<file path="src/rtl/event_pkg.sv">
// Shared definitions for the event dispatcher slice: default widths,
// message field offsets and the dispatcher FSM state encoding.
// No logic; imported by the interface, the arbiter and the top level.
package event_pkg;

  localparam int DEF_NUM_CORE = 4;
  localparam int DEF_MSG_WID  = 32;
  localparam int DEF_TIME_WID = 16;
  localparam int DEF_WINDOW   = 64;

  // Message layout: timestamp in the low bits, LP field right above it.
  localparam int TIME_LSB = 0;
  localparam int LP_LSB   = DEF_TIME_WID;

  typedef enum logic [1:0] {
    IDLE = 2'd0,
    SEND = 2'd1,
    RECV = 2'd2
  } state_t;

endpackage

</file>
<file path="src/rtl/event_dispatcher_if.sv">
// Bundle of every dispatcher-facing signal: queue pop/insert, core
// request/ack and event broadcast, monitor bus, core_active, min_time.
// master = dispatcher side, slave = queue/cores/monitor side.
interface event_dispatcher_if
  import event_pkg::*;
#(
  parameter int NUM_CORE = DEF_NUM_CORE,
  parameter int MSG_WID  = DEF_MSG_WID,
  parameter int TIME_WID = DEF_TIME_WID
);
  localparam int IDW = $clog2(NUM_CORE);

  // event priority queue
  logic [MSG_WID-1:0]          q_deq_msg;
  logic                        q_deq_vld;
  logic                        q_deq_pop;
  logic [MSG_WID-1:0]          q_enq_msg;
  logic                        q_enq_vld;
  logic                        q_enq_rdy;
  // processing cores
  logic [NUM_CORE*MSG_WID-1:0] core_req_msg;
  logic [NUM_CORE-1:0]         core_req_vld;
  logic [NUM_CORE-1:0]         core_req_last;
  logic [NUM_CORE-1:0]         core_req_ack;
  logic [MSG_WID-1:0]          core_evt_msg;
  logic [NUM_CORE-1:0]         core_evt_vld;
  // core monitor
  logic [MSG_WID-1:0]          mon_msg;
  logic                        mon_sent_vld;
  logic                        mon_rcv_vld;
  logic [IDW-1:0]              mon_core_id;
  logic [NUM_CORE-1:0]         core_active;
  logic [TIME_WID-1:0]         min_time;
  logic                        min_time_vld;

  modport master (
    input  q_deq_msg, q_deq_vld, q_enq_rdy,
    input  core_req_msg, core_req_vld, core_req_last,
    input  min_time, min_time_vld,
    output q_deq_pop, q_enq_msg, q_enq_vld,
    output core_req_ack, core_evt_msg, core_evt_vld,
    output mon_msg, mon_sent_vld, mon_rcv_vld, mon_core_id, core_active
  );

  modport slave (
    output q_deq_msg, q_deq_vld, q_enq_rdy,
    output core_req_msg, core_req_vld, core_req_last,
    output min_time, min_time_vld,
    input  q_deq_pop, q_enq_msg, q_enq_vld,
    input  core_req_ack, core_evt_msg, core_evt_vld,
    input  mon_msg, mon_sent_vld, mon_rcv_vld, mon_core_id, core_active
  );

endinterface

</file>
<file path="src/rtl/rr_arbiter.sv">
// Round-robin pick of the first requester at or after ptr (mod NUM_CORE).
// Latency: purely combinational. Backpressure: none, caller decides use.
// Ports: req/ptr in; grant_onehot, grant_idx, grant_vld out.
module rr_arbiter
  import event_pkg::*;
#(
  parameter int NUM_CORE = DEF_NUM_CORE
) (
  input  logic [NUM_CORE-1:0]         req,
  input  logic [$clog2(NUM_CORE)-1:0] ptr,
  output logic [NUM_CORE-1:0]         grant_onehot,
  output logic [$clog2(NUM_CORE)-1:0] grant_idx,
  output logic                        grant_vld
);
  localparam int IDW = $clog2(NUM_CORE);

  logic [IDW-1:0] cand;

  always_comb begin
    grant_vld = 1'b0;
    grant_idx = '0;
    cand      = '0;
    // NUM_CORE is a power of two, so the IDW-bit add wraps modulo NUM_CORE.
    for (int i = 0; i < NUM_CORE; i++) begin
      cand = ptr + IDW'(i);
      if (!grant_vld && req[cand]) begin
        grant_vld = 1'b1;
        grant_idx = cand;
      end
    end
    grant_onehot = grant_vld ? (NUM_CORE'(1) << grant_idx) : '0;
  end

endmodule

</file>
<file path="src/rtl/event_dispatcher.sv">
// Pops queue events to idle cores; routes core returns to queue or monitor.
// Latency: decision in IDLE, strobes 1 cycle later; one txn per 2 cycles.
// Backpressure: non-last returns wait on q_enq_rdy; dispatch waits on a free core and the time window.
// Ports: clk, reset (async, active-high), bus (event_dispatcher_if.master).
module event_dispatcher
  import event_pkg::*;
#(
  parameter int NUM_CORE = DEF_NUM_CORE,
  parameter int MSG_WID  = DEF_MSG_WID,
  parameter int TIME_WID = DEF_TIME_WID,
  parameter int WINDOW   = DEF_WINDOW
) (
  input logic                clk,
  input logic                reset,
  event_dispatcher_if.master bus
);
  localparam int IDW = $clog2(NUM_CORE);

  state_t              state;
  logic [IDW-1:0]      rr_ptr;
  logic [IDW-1:0]      lat_idx;
  logic                lat_last;

  logic [NUM_CORE-1:0] elig;
  logic [NUM_CORE-1:0] grant_onehot;
  logic [IDW-1:0]      grant_idx;
  logic                grant_vld;
  logic [MSG_WID-1:0]  grant_msg;
  logic                grant_last;

  logic                free_vld;
  logic [IDW-1:0]      free_idx;
  logic [TIME_WID-1:0] evt_time;
  logic [TIME_WID:0]   limit;
  logic                window_ok;
  logic                dispatch_ok;

  // Completions bypass queue backpressure; generated events need room.
  assign elig = bus.core_req_vld & (bus.core_req_last | {NUM_CORE{bus.q_enq_rdy}});

  rr_arbiter #(.NUM_CORE(NUM_CORE)) u_arb (
    .req          (elig),
    .ptr          (rr_ptr),
    .grant_onehot (grant_onehot),
    .grant_idx    (grant_idx),
    .grant_vld    (grant_vld)
  );

  always_comb begin
    grant_msg = '0;
    for (int c = 0; c < NUM_CORE; c++) begin
      if (grant_onehot[c]) grant_msg = bus.core_req_msg[c*MSG_WID +: MSG_WID];
    end
  end
  assign grant_last = |(grant_onehot & bus.core_req_last);

  // Lowest-index idle core: scan downwards so the last hit is the lowest.
  always_comb begin
    free_vld = 1'b0;
    free_idx = '0;
    for (int i = NUM_CORE - 1; i >= 0; i--) begin
      if (!bus.core_active[i]) begin
        free_vld = 1'b1;
        free_idx = IDW'(i);
      end
    end
  end

  // One extra bit so min_time near the top of the range cannot wrap the limit.
  assign evt_time    = bus.q_deq_msg[TIME_LSB +: TIME_WID];
  assign limit       = {1'b0, bus.min_time} + (TIME_WID+1)'(WINDOW);
  assign window_ok   = !bus.min_time_vld || ({1'b0, evt_time} < limit);
  assign dispatch_ok = bus.q_deq_vld && free_vld && window_ok;

  // Combinational handshakes, only in the IDLE decision cycle.
  assign bus.core_req_ack = (!reset && state == IDLE && grant_vld) ? grant_onehot : '0;
  assign bus.q_deq_pop    = !reset && state == IDLE && !grant_vld && dispatch_ok;

  always_ff @(posedge clk or posedge reset) begin
    if (reset) begin
      state            <= IDLE;
      rr_ptr           <= '0;
      lat_idx          <= '0;
      lat_last         <= 1'b0;
      bus.core_active  <= '0;
      bus.q_enq_vld    <= 1'b0;
      bus.q_enq_msg    <= '0;
      bus.core_evt_vld <= '0;
      bus.core_evt_msg <= '0;
      bus.mon_sent_vld <= 1'b0;
      bus.mon_rcv_vld  <= 1'b0;
      bus.mon_msg      <= '0;
      bus.mon_core_id  <= '0;
    end else begin
      case (state)
        IDLE: begin
          if (grant_vld) begin
            rr_ptr   <= grant_idx + IDW'(1);
            lat_idx  <= grant_idx;
            lat_last <= grant_last;
            if (grant_last) begin
              bus.mon_rcv_vld <= 1'b1;
              bus.mon_msg     <= grant_msg;
              bus.mon_core_id <= grant_idx;
            end else begin
              bus.q_enq_vld   <= 1'b1;
              bus.q_enq_msg   <= grant_msg;
            end
            state <= RECV;
          end else if (dispatch_ok) begin
            // core_active is set here so it is already visible during SEND.
            bus.core_active[free_idx] <= 1'b1;
            bus.core_evt_vld <= NUM_CORE'(1) << free_idx;
            bus.core_evt_msg <= bus.q_deq_msg;
            bus.mon_sent_vld <= 1'b1;
            bus.mon_msg      <= bus.q_deq_msg;
            bus.mon_core_id  <= free_idx;
            state            <= SEND;
          end
        end
        SEND: begin
          bus.core_evt_vld <= '0;
          bus.mon_sent_vld <= 1'b0;
          state            <= IDLE;
        end
        RECV: begin
          bus.q_enq_vld   <= 1'b0;
          bus.mon_rcv_vld <= 1'b0;
          if (lat_last) bus.core_active[lat_idx] <= 1'b0;
          state           <= IDLE;
        end
        default: state <= IDLE;
      endcase
    end
  end

endmodule

</file>
<file path="src/flat_wrapper.sv">
// flat-port wrapper written by rule: the top's interface ports become plain ports
module event_dispatcher_flat import event_pkg::*;
#(
  parameter int NUM_CORE = DEF_NUM_CORE,
  parameter int MSG_WID  = DEF_MSG_WID,
  parameter int TIME_WID = DEF_TIME_WID,
  parameter int WINDOW   = DEF_WINDOW
)
  (clk, reset, bus_q_deq_msg, bus_q_deq_vld, bus_q_enq_rdy, bus_core_req_msg, bus_core_req_vld, bus_core_req_last, bus_min_time, bus_min_time_vld, bus_q_deq_pop, bus_q_enq_msg, bus_q_enq_vld, bus_core_req_ack, bus_core_evt_msg, bus_core_evt_vld, bus_mon_msg, bus_mon_sent_vld, bus_mon_rcv_vld, bus_mon_core_id, bus_core_active);
  event_dispatcher_if #(.NUM_CORE(NUM_CORE), .MSG_WID(MSG_WID), .TIME_WID(TIME_WID)) bus_i ();
  input logic clk;
  input logic reset;
  input wire logic [$bits(bus_i.q_deq_msg)-1:0] bus_q_deq_msg;
  input wire logic [$bits(bus_i.q_deq_vld)-1:0] bus_q_deq_vld;
  input wire logic [$bits(bus_i.q_enq_rdy)-1:0] bus_q_enq_rdy;
  input wire logic [$bits(bus_i.core_req_msg)-1:0] bus_core_req_msg;
  input wire logic [$bits(bus_i.core_req_vld)-1:0] bus_core_req_vld;
  input wire logic [$bits(bus_i.core_req_last)-1:0] bus_core_req_last;
  input wire logic [$bits(bus_i.min_time)-1:0] bus_min_time;
  input wire logic [$bits(bus_i.min_time_vld)-1:0] bus_min_time_vld;
  output wire logic [$bits(bus_i.q_deq_pop)-1:0] bus_q_deq_pop;
  output wire logic [$bits(bus_i.q_enq_msg)-1:0] bus_q_enq_msg;
  output wire logic [$bits(bus_i.q_enq_vld)-1:0] bus_q_enq_vld;
  output wire logic [$bits(bus_i.core_req_ack)-1:0] bus_core_req_ack;
  output wire logic [$bits(bus_i.core_evt_msg)-1:0] bus_core_evt_msg;
  output wire logic [$bits(bus_i.core_evt_vld)-1:0] bus_core_evt_vld;
  output wire logic [$bits(bus_i.mon_msg)-1:0] bus_mon_msg;
  output wire logic [$bits(bus_i.mon_sent_vld)-1:0] bus_mon_sent_vld;
  output wire logic [$bits(bus_i.mon_rcv_vld)-1:0] bus_mon_rcv_vld;
  output wire logic [$bits(bus_i.mon_core_id)-1:0] bus_mon_core_id;
  output wire logic [$bits(bus_i.core_active)-1:0] bus_core_active;
  assign bus_i.q_deq_msg = bus_q_deq_msg;
  assign bus_i.q_deq_vld = bus_q_deq_vld;
  assign bus_i.q_enq_rdy = bus_q_enq_rdy;
  assign bus_i.core_req_msg = bus_core_req_msg;
  assign bus_i.core_req_vld = bus_core_req_vld;
  assign bus_i.core_req_last = bus_core_req_last;
  assign bus_i.min_time = bus_min_time;
  assign bus_i.min_time_vld = bus_min_time_vld;
  assign bus_q_deq_pop = bus_i.q_deq_pop;
  assign bus_q_enq_msg = bus_i.q_enq_msg;
  assign bus_q_enq_vld = bus_i.q_enq_vld;
  assign bus_core_req_ack = bus_i.core_req_ack;
  assign bus_core_evt_msg = bus_i.core_evt_msg;
  assign bus_core_evt_vld = bus_i.core_evt_vld;
  assign bus_mon_msg = bus_i.mon_msg;
  assign bus_mon_sent_vld = bus_i.mon_sent_vld;
  assign bus_mon_rcv_vld = bus_i.mon_rcv_vld;
  assign bus_mon_core_id = bus_i.mon_core_id;
  assign bus_core_active = bus_i.core_active;
  event_dispatcher #(.NUM_CORE(NUM_CORE), .MSG_WID(MSG_WID), .TIME_WID(TIME_WID), .WINDOW(WINDOW)) u_core (.clk(clk), .reset(reset), .bus(bus_i));
endmodule
</file>
<file path="config.mk">
export PLATFORM = ihp-sg13g2
export DESIGN_NAME = event_dispatcher_flat
export DESIGN_NICKNAME = d
export VERILOG_FILES = /design/src/rtl/event_pkg.sv /design/src/rtl/event_dispatcher_if.sv /design/src/rtl/rr_arbiter.sv /design/src/rtl/event_dispatcher.sv /design/src/flat_wrapper.sv
export SDC_FILE = /design/constraint.sdc
export NUM_CORES = 1
export LEC_CHECK = 0
export BUFFER_PORTS_ARGS = -buffer_cell sg13g2_buf_2
export CORE_MARGIN = 20
export CORE_UTILIZATION = 40
export CTS_BUF_LIST = sg13g2_buf_4 sg13g2_buf_8
export DETAILED_ROUTE_END_ITERATION = 8
export PLACE_DENSITY = 0.71
export REMOVE_ABC_BUFFERS = 1
export SLEW_MARGIN = 20
export SYNTH_ARGS = -nofsm -noshare
export SYNTH_HDL_FRONTEND = slang
export SYNTH_SLANG_ARGS = --single-unit
</file>
<file path="constraint.sdc">
create_clock -name clk -period 3.7 [get_ports clk]
set_input_delay 0.74 -clock clk [delete_from_list [all_inputs] [get_ports clk]]
set_output_delay 0.74 -clock clk [all_outputs]
set_load 0.05 [all_outputs]
</file>
<file path="ihp-sg13g2_excerpts/config.mk">
# Excerpt of ihp-sg13g2/config.mk
# The design's config.mk overrides what is set with ?=.
export DONT_USE_CELLS += \
sg13g2_lgcp_1 \
sg13g2_sighold \
sg13g2_slgcp_1 \
sg13g2_dfrbp_2
export IO_PLACER_V ?= Metal2
export IO_PLACER_H ?= Metal3
export CORE_MARGIN ?= 17.5
export PLACE_DENSITY ?= 0.65
export MIN_ROUTING_LAYER    ?= Metal2
export MAX_ROUTING_LAYER    ?= Metal5
</file>
<file path="ihp-sg13g2_excerpts/tech.lef">
# Excerpt of ihp-sg13g2/lef/sg13g2_tech.lef
LAYER Metal2
  TYPE ROUTING ;
  DIRECTION VERTICAL ;
  PITCH 0.48 ;
  WIDTH 0.20 ;
END Metal2
LAYER Metal3
  TYPE ROUTING ;
  DIRECTION HORIZONTAL ;
  PITCH 0.42 ;
  WIDTH 0.20 ;
END Metal3
LAYER Metal4
  TYPE ROUTING ;
  DIRECTION VERTICAL ;
  PITCH 0.48 ;
  WIDTH 0.20 ;
END Metal4
LAYER Metal5
  TYPE ROUTING ;
  DIRECTION HORIZONTAL ;
  PITCH 0.42 ;
  WIDTH 0.20 ;
END Metal5
# Excerpt of ihp-sg13g2/lef/sg13g2_stdcell.lef
SITE CoreSite
  CLASS CORE ;
  SIZE 0.48 BY 3.78 ;
END CoreSite
</file>
<file path="ihp-sg13g2_excerpts/setRC.tcl">
# Excerpt of ihp-sg13g2/setRC.tcl
# Resistance in kohm and capacitance in pF, per um of wire. Final timing uses extracted values instead.
set_layer_rc -layer Metal2 -resistance 2.53519E-03 -capacitance 1.69121E-04
set_layer_rc -layer Metal3 -resistance 1.54329E-03 -capacitance 1.82832E-04
set_layer_rc -layer Metal4 -resistance 6.31424E-04 -capacitance 1.66454E-04
set_layer_rc -layer Metal5 -resistance 6.84051E-04 -capacitance 8.57431E-05
set_wire_rc -signal -resistance 2.07259E-03 -capacitance 1.73072E-04
set_wire_rc -clock -resistance 2.48603E-03 -capacitance 1.44812E-04
</file>
<file path="ihp-sg13g2_excerpts/cells.lib">
/* Parts of the Liberty data used for synthesis and timing (excerpt, values as in the source).
   Cells: for some kinds of gate, the type with the most instances after synthesis (run 1). Some
   cells of the worst setup path after synthesis (run 1) are included. Some of that path's arcs have
   their delay table, with only the index points near the path's slews and loads. Other cells,
   attributes and tables are omitted. */
/* ihp-sg13g2/lib/sg13g2_stdcell_typ_1p20V_25C.lib */
library (sg13g2_stdcell_typ_1p20V_25C) {
  delay_model : table_lookup;
  capacitive_load_unit (1,pf);
  leakage_power_unit : "1pW";
  time_unit : "1ns";
  voltage_unit : "1V";
  nom_temperature : 25;
  nom_voltage : 1.2;
  operating_conditions (sg13g2_stdcell_typ_1p20V_25C) {
    process : 1;
    temperature : 25;
    voltage : 1.2;
  }
  lu_table_template (TIMING_DELAY_7x7ds1) {
    variable_1 : input_net_transition;
    variable_2 : total_output_net_capacitance;
  }
  cell (sg13g2_and4_1) {
    area : 14.5152;
    pin (X) {
      direction : "output";
      function : "(A*B*C*D)";
      timing () {
        related_pin : "A";
        timing_sense : positive_unate;
        timing_type : combinational;
        cell_rise (TIMING_DELAY_7x7ds1) {
          index_1 ("0.6408, 1.263, 2.5074");
          index_2 ("0.0234, 0.039, 0.0648");
          values ( \
            "0.351427, 0.397371, 0.469836", \
            "0.439785, 0.486001, 0.559043", \
            "0.566954, 0.618976, 0.693217" \
          );
        }
      }
    }
    pin (A) {
      direction : "input";
      capacitance : 0.00236977;
      rise_capacitance : 0.0023564;
      fall_capacitance : 0.00238314;
    }
    pin (B) {
      direction : "input";
      capacitance : 0.00249579;
      rise_capacitance : 0.00253026;
      fall_capacitance : 0.00246131;
    }
    pin (C) {
      direction : "input";
      capacitance : 0.00249119;
      rise_capacitance : 0.00253497;
      fall_capacitance : 0.00244741;
    }
    pin (D) {
      direction : "input";
      capacitance : 0.00249915;
      rise_capacitance : 0.00255237;
      fall_capacitance : 0.00244592;
    }
  }
  cell (sg13g2_dfrbpq_1) {
    area : 48.9888;
    cell_leakage_power : 510.516;
    pin (Q) {
      direction : "output";
      function : "IQ";
    }
    pin (CLK) {
      direction : "input";
      capacitance : 0.00276968;
      rise_capacitance : 0.00296935;
      fall_capacitance : 0.00253673;
    }
    pin (D) {
      direction : "input";
      capacitance : 0.00141962;
      rise_capacitance : 0.00140953;
      fall_capacitance : 0.00142972;
    }
    pin (RESET_B) {
      direction : "input";
      capacitance : 0.00508666;
      rise_capacitance : 0.00509659;
      fall_capacitance : 0.00507838;
    }
    ff (IQ,IQN) {
      clear : "RESET_B'";
      clocked_on : "CLK";
      next_state : "D";
    }
  }
  cell (sg13g2_inv_1) {
    area : 5.4432;
    pin (Y) {
      direction : "output";
      function : "!(A)";
      timing () {
        related_pin : "A";
        timing_sense : negative_unate;
        timing_type : combinational;
        cell_rise (TIMING_DELAY_7x7ds1) {
          index_1 ("0.0186, 0.0966");
          index_2 ("0.18, 0.3");
          values ( \
            "0.518173, 0.849492", \
            "0.563548, 0.894211" \
          );
        }
      }
    }
    pin (A) {
      direction : "input";
      capacitance : 0.00286745;
      rise_capacitance : 0.0029192;
      fall_capacitance : 0.00281571;
    }
  }
  cell (sg13g2_mux2_1) {
    area : 18.144;
    cell_leakage_power : 246.339;
    pin (X) {
      direction : "output";
      function : "(!S*A0)+(S*A1)";
    }
    pin (A0) {
      direction : "input";
      capacitance : 0.00278055;
      rise_capacitance : 0.00282301;
      fall_capacitance : 0.00273808;
    }
    pin (A1) {
      direction : "input";
      capacitance : 0.00288461;
      rise_capacitance : 0.0029269;
      fall_capacitance : 0.00284232;
    }
    pin (S) {
      direction : "input";
      capacitance : 0.00505031;
      rise_capacitance : 0.00509659;
      fall_capacitance : 0.00500403;
    }
  }
  cell (sg13g2_nand2_1) {
    area : 7.2576;
    cell_leakage_power : 81.2456;
    pin (Y) {
      direction : "output";
      function : "!(A*B)";
    }
    pin (A) {
      direction : "input";
      capacitance : 0.00288593;
      rise_capacitance : 0.00292764;
      fall_capacitance : 0.00284422;
    }
    pin (B) {
      direction : "input";
      capacitance : 0.00297812;
      rise_capacitance : 0.00309603;
      fall_capacitance : 0.0028602;
    }
  }
}
</file>
== Cells and area after synthesis (run 1), for the excerpt's cell types ==
{| class="wikitable"
|+ Cells by type
! cell !! count !! total area (µm²)
|-
| mux2_1 || 132 || 2395.0
|-
| dfrbpq_1 || 116 || 5682.7
|-
| nand2_1 || 113 || 820.1
|-
| inv_1 || 24 || 130.6
|-
| and4_1 || 3 || 43.5
|-
| types not in the excerpt (29) || 244 || 2653.1
|-
| total || 632 || 11725.1
|}

== Slew, load and delay along the worst setup path after synthesis (run 1) ==
Ideal clock, no wire load.

* Path kind: input-to-output
* Arrival at the input port: 0.7400 ns

{| class="wikitable"
|+ Arcs
! cell !! arc !! edges !! slew at the input (ns) !! fanout !! load (pF) !! arc delay (ns) !! arrival at the output (ns)
|-
| inv_1 || A to Y || fall to rise || 0.0000 || 118 || 0.5961 || 1.6567 || 2.3967
|-
| and4_1 || A to X || rise to rise || 2.4013 || 1 || 0.0500 || 0.6392 || 3.0360
|}

* Arrival time: 3.0360 ns
* Data required time: 2.9600 ns
* Slack: -0.0760 ns

==> results of run 1 <==
## power breakdown
group	total (µW)	internal, µW	switching [µW]
sequential	2710	2490	220
clock	1430	976	450
combinational	2540	920	1620
total	6680	4390	2290
## critical path: stages
cell	delay [ps]
buf_2	90
nand4_1	280
nor2_2	150
xnor2_1	110
a22oi_1	110
a221oi_1	180
a21oi_2	170
or2_1	210
nor2_1	90
buf_2	170
## layer usage
| metal | global-route usage [%] | vias up |
|---|---|---|
| Metal3 | 16.51 | 82 |
| Metal1 | - | 3066 |
| Metal4 | 0 | 0 |
| Metal2 | 23.13 | 2712 |
| Metal5 | 0 | - |
## cell families (layout without fill, tap and decap cells)
| group | after synthesis | in the layout |
|---|---|---|
| muxes | 133 | 133 |
| and+or+nand+nor | 225 | 225 |
| xor gates and xnor gates | 10 | 10 |
| AOI/OAI and AO/OA | 85 | 85 |
| DFF | 116 | 116 |
| buffers and inverters | 63 | 448 |
## registers in the layout, indices dropped and copies added, names as in the netlist
name	cells
u_core.bus.core_evt_msg	32
u_core.bus.mon_msg	32
u_core.bus.q_enq_msg	32
u_core.bus.core_active	4
u_core.bus.core_evt_vld	4
u_core.bus.mon_core_id	2
u_core.lat_idx	2
u_core.rr_ptr	2
u_core.state	2
u_core.bus.mon_rcv_vld	1
u_core.bus.mon_sent_vld	1
u_core.bus.q_enq_vld	1
u_core.lat_last	1
## how the worst max path moves through the flow
stage               cells past startpoint                     end
finish                                 10           bus_q_deq_pop
global route                           10           bus_q_deq_pop
CTS                                    10           bus_q_deq_pop
detailed placement                     11  u_core.bus.mon_msg[31]
global placement                        9     bus_core_req_ack[1]
floorplan                               5     bus_core_req_ack[1]
## cell type report
class | instances | share of cell area, %
flip-flops and latches | 116 | 36.47
clock buffers | 49 | 7.418
inverters | 24 | 0.8385
clock inverters | 12 | 0.4192
multi-input cells | 453 | 34.31
repair buffers | 363 | 20.54
## metrics by stage
step | area [µm²] | utilization [%] | total power [µW]
CTS | 15580 | 54.82 | 6714
detailed placement | 14360 | 50.52 | 5269
global placement | 14360 | 50.52 | 5235
floorplan | 11160 | - | 4484
finish | 15580 | 54.82 | 6678
global route | 15580 | 54.82 | 6961
## Yosys cell counts, drive strengths merged, types with 2 or more instances
cell	number	area, µm²
nand2b	12	108.9
nand3	39	353.8
or3	2	25.40
nand2	113	820.1
a221oi	4	58.06
nor4	5	54.43
nand4	3	32.66
or2	5	45.36
nand3b	3	38.10
a21oi	8	78.02
and2	7	63.50
and4	3	43.55
dfrbpq	116	5683
o21ai	36	326.6
mux2	132	2395
nor3	6	61.69
inv	24	130.6
xnor2	9	130.6
or4	2	29.03
a21o	2	25.40
buf	39	567.9
a22oi	35	379.7
nor2b	15	136.1
nor2	9	72.58
==> results.json, run 1 <==
{
  "status": "complete, but fails checks",
  "violations": "max-fanout violations",
  "crit_fanout": 8,
  "cts_setup_buffers": 0,
  "layout.cells.non_filler": 1017,
  "fin_skew_ps": 7.029,
  "top_layer": "Metal4",
  "fill_cells": 1591,
  "hold_end": "u_core.bus.core_evt_vld[2]",
  "pre_cts_slack_ps": 600.0,
  "crit_start": "bus_min_time[6]",
  "synthCells": 632,
  "min_period_over_period_pct": 82.58,
  "drv_slew": 0,
  "relSlewSlack_pct": 78.10,
  "rsz0062_at_grt": "no",
  "cp-start-kind": "input pin",
  "r2r_cells": 10,
  "min_path_cells": 2,
  "pin_count": 303,
  "layout_commonest_cell": "buf_2",
  "cts.htree.levels": 5,
  "routed_wl_um": 33110,
  "yosysUniqueCellTypes": 34,
  "fin_hold_ws_ps": 292.4,
  "portBuffers": 302,
  "hold_viol": 0,
  "via_per_inst": 5.762,
  "power_leakage_uw": 0.9108,
  "syn_avg_cell_area_um2": 18.55,
  "antenna_cells": 0,
  "ys_warn_count": 1,
  "routabilityCongestion": 0.6086,
  "antenna_left": 0,
  "die_h_um": 211.2,
  "wl_metal4_um": 511,
  "clock-sinks": 116,
  "cp.arrival_ps": 2320,
  "cts_tree": "built",
  "muxShareOfSynthArea_pct": 20.75,
  "firstDrtPassIters": 4,
  "fin_tns_setup_ps": 0,
  "r2r-end": "u_core.bus.mon_msg[17]",
  "crit_type": "input pin to output port",
  "finalSetupViolations": 0,
  "grt_pass1_wl_um": 48170,
  "cts_buffers": 49,
  "drt-metal2-wl_um": 16890,
  "grt_usage_pct": 9.736,
  "rrSetupSlack_ps": 1510,
  "drv_fanout": 1,
  "num_rows": 44,
  "synth-compound-area-share_pct": 7.401,
  "vias": 5860,
  "routedWlPerCell_um": 32.55,
  "crit_required_ps": 2960,
  "layout.nets": 1196,
  "powerDensity_mw_per_mm2": 428.6,
  "netlist_area_mm2": 0.01173,
  "clock_latency_ps": 300,
  "worst_pin_slew_ps": 549.0,
  "synth_xor_area_share_pct": 1.238,
  "cts_root_buffer": "buf_8",
  "worstSetupEndpointType": "output port",
  "seqCellArea_mm2": 0.005683,
  "path_clk_slew_ps": 20,
  "synth_comb_area_leader": "multiplexers",
  "multi_input_area_mm2": 0.005345,
  "hpwl_um": 27210,
  "min_from": "u_core.bus.core_evt_vld[2]",
  "synth.ff_latch_count": 116,
  "taps": 0,
  "antenna_found_initial": 0,
  "drive_above_1_share_pct": 35.30,
  "clockBufferDepth": 3,
  "die_w_um": 211.2,
  "grt_max_degree": 17,
  "coreArea_mm2": 0.02842,
  "fin_ws_ps": 644.6,
  "r2r_start": "u_core.rr_ptr[1]",
  "wl_metal3_um": 15700,
  "drc": 0,
  "overflow": 0,
  "synthSimpleGateAreaFrac_pct": 16.19,
  "final_cell_mix": "buf_2, mux2_1, dfrbpq_1",
  "dr.first_iter.drc_count": 301,
  "syn_to_final_growth_pct": 32.86,
  "hold_path.class": "flip-flop to flip-flop",
  "synth_ff_type": "dfrbpq_1",
  "initial_core_util_pct": 41.26,
  "post_cts_resized": 0,
  "period_needed_ps": 3055,
  "cap_violations": 0,
  "grt_pass1_vias": 6326,
  "die_area_mm2": 0.04461,
  "synth-seq-area-share_pct": 48.47,
  "ir_drop_uv": 8226,
  "dpl.cell_count": 956,
  "holdBufCountCts": 0,
  "clock.fmax_mhz": 327.3
}
Power figures use the tool's default switching activity.
==> run 2: changes to the inputs <==
clock period = 2.7 ns   (was 3.7 ns; I/O delays follow)
==> results.json, run 2 (same netlist as run 1, synthesis figures left out) <==
{
  "power_leakage_uw": 0.9149,
  "clock_latency_ps": 300,
  "cts_setup_buffers": 0,
  "grt.metal3_usage_pct": 16.95,
  "syn_to_final_growth_pct": 33.59,
  "violations": "max-fanout violations",
  "die_h_um": 211.2,
  "grt_pass1_vias": 6435,
  "num_rows": 44,
  "coreArea_mm2": 0.02842,
  "antenna_found_initial": 0,
  "relSlewSlack_pct": 80.94,
  "drv_fanout": 1,
  "clock.fmax_mhz": 397.2,
  "grt_util_metal4_pct": 0.06942,
  "routed_wl_um": 33900,
  "vias": 5878,
  "path_clk_slew_ps": 20,
  "grt_usage_pct": 9.959,
  "die_w_um": 211.2,
  "top_usage_layer": "Metal2",
  "hold_path.class": "flip-flop to flip-flop",
  "drive_above_1_share_pct": 36.13,
  "antenna_cells": 0,
  "min_path_cells": 2,
  "taps": 0,
  "crit_type": "input pin to output port",
  "drc": 0,
  "reg_top3": "u_core.bus.core_evt_msg: 32 flops, u_core.bus.mon_msg: 32 flops, u_core.bus.q_enq_msg: 32 flops",
  "powerDensity_mw_per_mm2": 584.3,
  "cts_tree": "built",
  "routedWlPerCell_um": 33.11,
  "cpPeakStageDelay_ps": 260,
  "crit_fanout": 5,
  "grt_pass1_wl_um": 49270,
  "rsz0062_at_grt": "no",
  "r2r_cells": 9,
  "critPathTopFamily": "simple AND/OR/NAND/NOR gates",
  "worst_pin_slew_ps": 477.9,
  "drv_slew": 0,
  "overflow": 0,
  "period_needed_ps": 2517,
  "post_cts_resized": 0,
  "fin_skew_ps": 5.796,
  "final_cell_mix": "buf_2, mux2_1, dfrbpq_1",
  "holdBufCountCts": 0,
  "finalSetupViolations": 0,
  "crit_required_ps": 2160,
  "cts_buffers": 49,
  "place_area_mm2": 0.01444,
  "cts.htree.levels": 5,
  "cp.arrival_ps": 1980,
  "hold_viol": 0,
  "rrSetupSlack_ps": 780,
  "final_cell_area_mm2": 0.01567,
  "worstSetupEndpointType": "output port",
  "cap_violations": 0,
  "die_area_mm2": 0.04461,
  "hpwl_um": 27530,
  "crit_chain": "buf_2, o21ai_1, and4_1, nand4_1, a21o_1, or2_1, or2_1, nor2_1, buf_2",
  "path_depth": 9,
  "firstDrtPassIters": 4,
  "clockBufferDepth": 3,
  "portBuffers": 302,
  "cp_slowest_cell": "and4_1",
  "status": "complete, but fails checks",
  "layout.nets": 1203,
  "pin_count": 303,
  "cts_root_buffer": "buf_8",
  "min_period_over_period_pct": 93.24,
  "via_per_inst": 5.740,
  "initial_core_util_pct": 41.26,
  "layout_commonest_cell": "buf_2",
  "antenna_left": 0,
  "ir_drop_uv": 5175,
  "grt_max_degree": 17,
  "pre_cts_slack_ps": 153.9,
  "path_buf_inv": 2,
  "cp-start-kind": "input pin",
  "clock-sinks": 116,
  "dr.first_iter.drc_count": 231,
  "fin_tns_setup_ps": 0,
  "fin_ws_ps": 182.6,
  "globalRoutemetal2Util_pct": 23.50,
  "routabilityCongestion": 0.6149
}
==> run 2: cell count changes in the layout (fill, tap and decap cells not counted) <==
cell / delta
buf_1: -4
buf_2: +10
buf_8: +1
==> run 2: worst paths after layout <==
kind                                    startpoint                     endpoint
min in group asynchronous                    reset             u_core.rr_ptr[0]
max in group asynchronous                    reset  u_core.bus.core_evt_msg[23]
setup / recovery                     bus_q_enq_rdy                bus_q_deq_pop
hold / removal             u_core.bus.mon_sent_vld      u_core.bus.mon_sent_vld
setup reg to reg                  u_core.rr_ptr[1]       u_core.bus.mon_msg[31]
hold reg to reg            u_core.bus.mon_sent_vld      u_core.bus.mon_sent_vld
==> run 2: worst register-to-register path: stages (launching register included) <==
cell and delay, ps:
dfrbpq_1 190, inv_1 90, nor2_1 60, a221oi_1 310, mux4_1 320, nand2_1 120
o21ai_1 90, buf_1 200, buf_2 210, mux2_1 190
==> run 2: where the power goes <==
part	switching (µW)	total (µW)	internal (µW)
sequential	297	3710	3420
clock	619	1960	1340
combinational	2200	3480	1280
==> run 2: final cells by class <==
class	instances	area, µm²
multi-input combinational	453	5345
inverter	24	130.6
timing repair buffer	370	3286
fill	1565	12760
sequential	116	5683
clock buffer	49	1156
clock inverter	12	65.32
==> run 2: metrics by stage <==
step	utilization [%]	instances	power [µW]	hold slack, ps
floorplan	-	593	6145	290.9
global placement	50.82	963	7196	290.1
detailed placement	50.82	963	7230	292.8
CTS	55.12	1024	9197	300.5
global route	55.12	1024	9524	306.4
finish	55.12	1024	9154	298.2
==> run 2: metal layers <==
metal	wire length [µm]	vias to the layer above
Metal4	436	0
Metal1	-	3082
Metal3	16150	75
Metal2	17320	2721
Metal5	0	-
==> run 3: changes to the inputs <==
CORE_MARGIN = 17   (was 20)
PLACE_DENSITY = 0.7   (was 0.71)
REMOVE_ABC_BUFFERS = default   (was 1)
SYNTH_HIERARCHICAL = 1   (was default)
==> results.json, run 3 <==
{
  "hpwl_um": 27860,
  "ir_drop_uv": 8167,
  "crit_chain": "buf_2, o21ai_1, inv_2, inv_1, nand3_1, nand2b_1, a21oi_2, o21ai_1, a21o_1, a221oi_1, buf_2, nand2_2, nor2_2, buf_8",
  "status": "complete, but fails checks",
  "fill_cells": 1695,
  "yosysUniqueCellTypes": 35,
  "r2r-end": "u_core/bus.mon_msg[9]",
  "wl_metal3_um": 15640,
  "crit_type": "input pin to output port",
  "rrSetupSlack_ps": 660,
  "reg_top3": "u_core/bus.core_evt_msg: 32 flops, u_core/bus.mon_msg: 32 flops, u_core/bus.q_enq_msg: 32 flops",
  "fin_skew_ps": 5.385,
  "antenna_found_initial": 0,
  "portBuffers": 302,
  "synth_top_area_share_pct": 46.58,
  "die_h_um": 208.7,
  "synth_xor_area_share_pct": 0.5949,
  "worstSetupEndpointType": "output port",
  "crit_fanout": 5,
  "cts_buffers": 49,
  "layout.cells.non_filler": 1078,
  "powerDensity_mw_per_mm2": 544.5,
  "drc": 0,
  "cts_tree": "built",
  "period_needed_ps": 2539,
  "min_period_over_period_pct": 94.04,
  "cp.arrival_ps": 2000,
  "overflow": 0,
  "drv_slew": 0,
  "total_power_uw": 8815,
  "cp_slowest_cell": "nand3_1",
  "grt_max_degree": 17,
  "cts_root_buffer": "buf_8",
  "drt-metal2-wl_um": 17200,
  "synth_ff_type": "dfrbpq_1",
  "routed_wl_um": 34090,
  "path_clk_slew_ps": 20,
  "path_buf_inv": 5,
  "critPathTopFamily": "simple AND/OR/NAND/NOR gates",
  "antenna_cells": 0,
  "muxShareOfSynthArea_pct": 19.48,
  "finalSetupViolations": 0,
  "drv_fanout": 1,
  "worst_pin_slew_ps": 369.0,
  "synth_comb_area_leader": "multiplexers",
  "clockBufferDepth": 3,
  "power_leakage_uw": 0.9459,
  "clock.fmax_mhz": 393.8,
  "pre_cts_slack_ps": -70.72,
  "r2r_cells": 14,
  "dr.first_iter.drc_count": 278,
  "drive_above_1_share_pct": 35.62,
  "taps": 0,
  "synth.ff_latch_count": 116,
  "syn_avg_cell_area_um2": 17.92,
  "dpl.cell_count": 1015,
  "r2r_start": "u_core/rr_ptr[1]",
  "path_depth": 14,
  "grt_pass1_vias": 6813,
  "routabilityCongestion": 0.5624,
  "yosys.area.top_type": "dfrbpq_1",
  "fin_tns_setup_ps": 0,
  "relSlewSlack_pct": 85.28,
  "hold_path.class": "flip-flop to flip-flop",
  "synthSimpleGateAreaFrac_pct": 12.55,
  "synth_nets": 870,
  "synth-compound-area-share_pct": 13.85,
  "grt_usage_pct": 10.11,
  "ys_warn_count": 5,
  "coreArea_mm2": 0.02964,
  "clock_latency_ps": 300,
  "antenna_left": 0,
  "holdBufCountCts": 0,
  "cts.htree.levels": 5,
  "synth-seq-area-share_pct": 46.58,
  "routedWlPerCell_um": 31.62,
  "ys_top_cells_by_count": "mux2_1, dfrbpq_1, o21ai_1",
  "final_cell_mix": "buf_2, mux2_1, dfrbpq_1",
  "fin_hold_ws_ps": 283.7,
  "yosysMostFrequentCell": "mux2_1",
  "pin_count": 303,
  "synthCells": 681,
  "die_area_mm2": 0.04354,
  "crit_start": "bus_q_enq_rdy",
  "top_layer": "Metal4",
  "initial_core_util_pct": 41.17,
  "hold_viol": 0,
  "num_rows": 45,
  "ys_top_cells_by_area": "dfrbpq_1, mux2_1, o21ai_1",
  "clock-sinks": 116,
  "grt_pass1_wl_um": 48970,
  "endpoint": "bus_q_deq_pop",
  "layout.nets": 1257,
  "cpPeakStageDelay_ps": 180,
  "firstDrtPassIters": 5,
  "vias": 6487,
  "violations": "max-fanout violations",
  "cap_violations": 0,
  "die_w_um": 208.7,
  "netlist_area_mm2": 0.01220,
  "cp-start-kind": "input pin",
  "rsz0062_at_grt": "no",
  "wl_metal4_um": 1247,
  "via_per_inst": 6.018,
  "layout_commonest_cell": "buf_2",
  "fin_ws_ps": 160.9,
  "syn_to_final_growth_pct": 32.68,
  "crit_required_ps": 2160
}
[run 3: cell count changes after synthesis, sizes merged, moves of 6 or more]
cell / delta
nand3: -25
nand2: -59
xnor2: -6
a21oi: +45
buf: +14
nor2b: -7
o21ai: +30
nor2: +40
[run 3: cell type report]
cell class,instances,area (µm²),share of cell area (%)
multi-input combinational,485,5685,35.11
clock inverter,12,65.32,0.4035
timing repair buffer,389,3447,21.29
sequential,116,5683,35.10
clock buffer,49,1156,7.139
inverter,27,154.2,0.9526
[run 3: logic make-up (layout without fill, tap and decap cells)]
family	count (synthesis)	after routing
AND/OR/NAND/NOR	178	178
flip-flops	116	116
buffers and inverters	80	477
AO/OA/AOI/OAI	171	171
XOR/XNOR	5	5
multiplexers	131	131
[run 3: how the worst min path moves through the flow]
stage | startpoint | endpoint | slack [ps] | cells past startpoint
floorplan | u_core/lat_idx[0] | u_core/bus.core_active[1] | 300 | 1
global placement | u_core/bus.mon_sent_vld | u_core/bus.mon_sent_vld | 270 | 2
detailed placement | u_core/bus.q_enq_vld | u_core/bus.q_enq_vld | 280 | 2
CTS | u_core/bus.q_enq_vld | u_core/bus.q_enq_vld | 280 | 2
global route | u_core/bus.q_enq_vld | u_core/bus.q_enq_vld | 290 | 2
finish | u_core/bus.q_enq_vld | u_core/bus.q_enq_vld | 280 | 2
[run 3: through the flow]
step	utilization (%)	area, µm²
2_1_floorplan	-	12200
3_3_place_gp	50.34	14920
3_5_place_dp	50.34	14920
4_1_cts	54.51	16160
5_1_grt	54.63	16190
6_report	54.63	16190
[run 3: power breakdown]
part           switching (µW)  internal, µW
logic                    2060          1170
registers                 286          3340
clock network             625          1340
total                    2970          5850
[run 3: worst reg2reg max path, delay by kind of cell, from the launching register on]
family / cells / stage delay [ps]
compound gates: 5 / 510
buf+inv: 4 / 610
flops: 1 / 240
mux: 2 / 230
simple gates: 3 / 360
[run 3: timing repair]
action,4_1_cts,5_1_grt
pin swaps,0,1
setup buffers,2,0
endpoints found under the setup margin,1,1
resized for setup,0,8
[run 3: layer usage]
metal | vias up | global-route usage, %
Metal2 | 3033 | 24.44
Metal5 | - | 0
Metal4 | 0 | 0
Metal1 | 3303 | -
Metal3 | 151 | 16.79
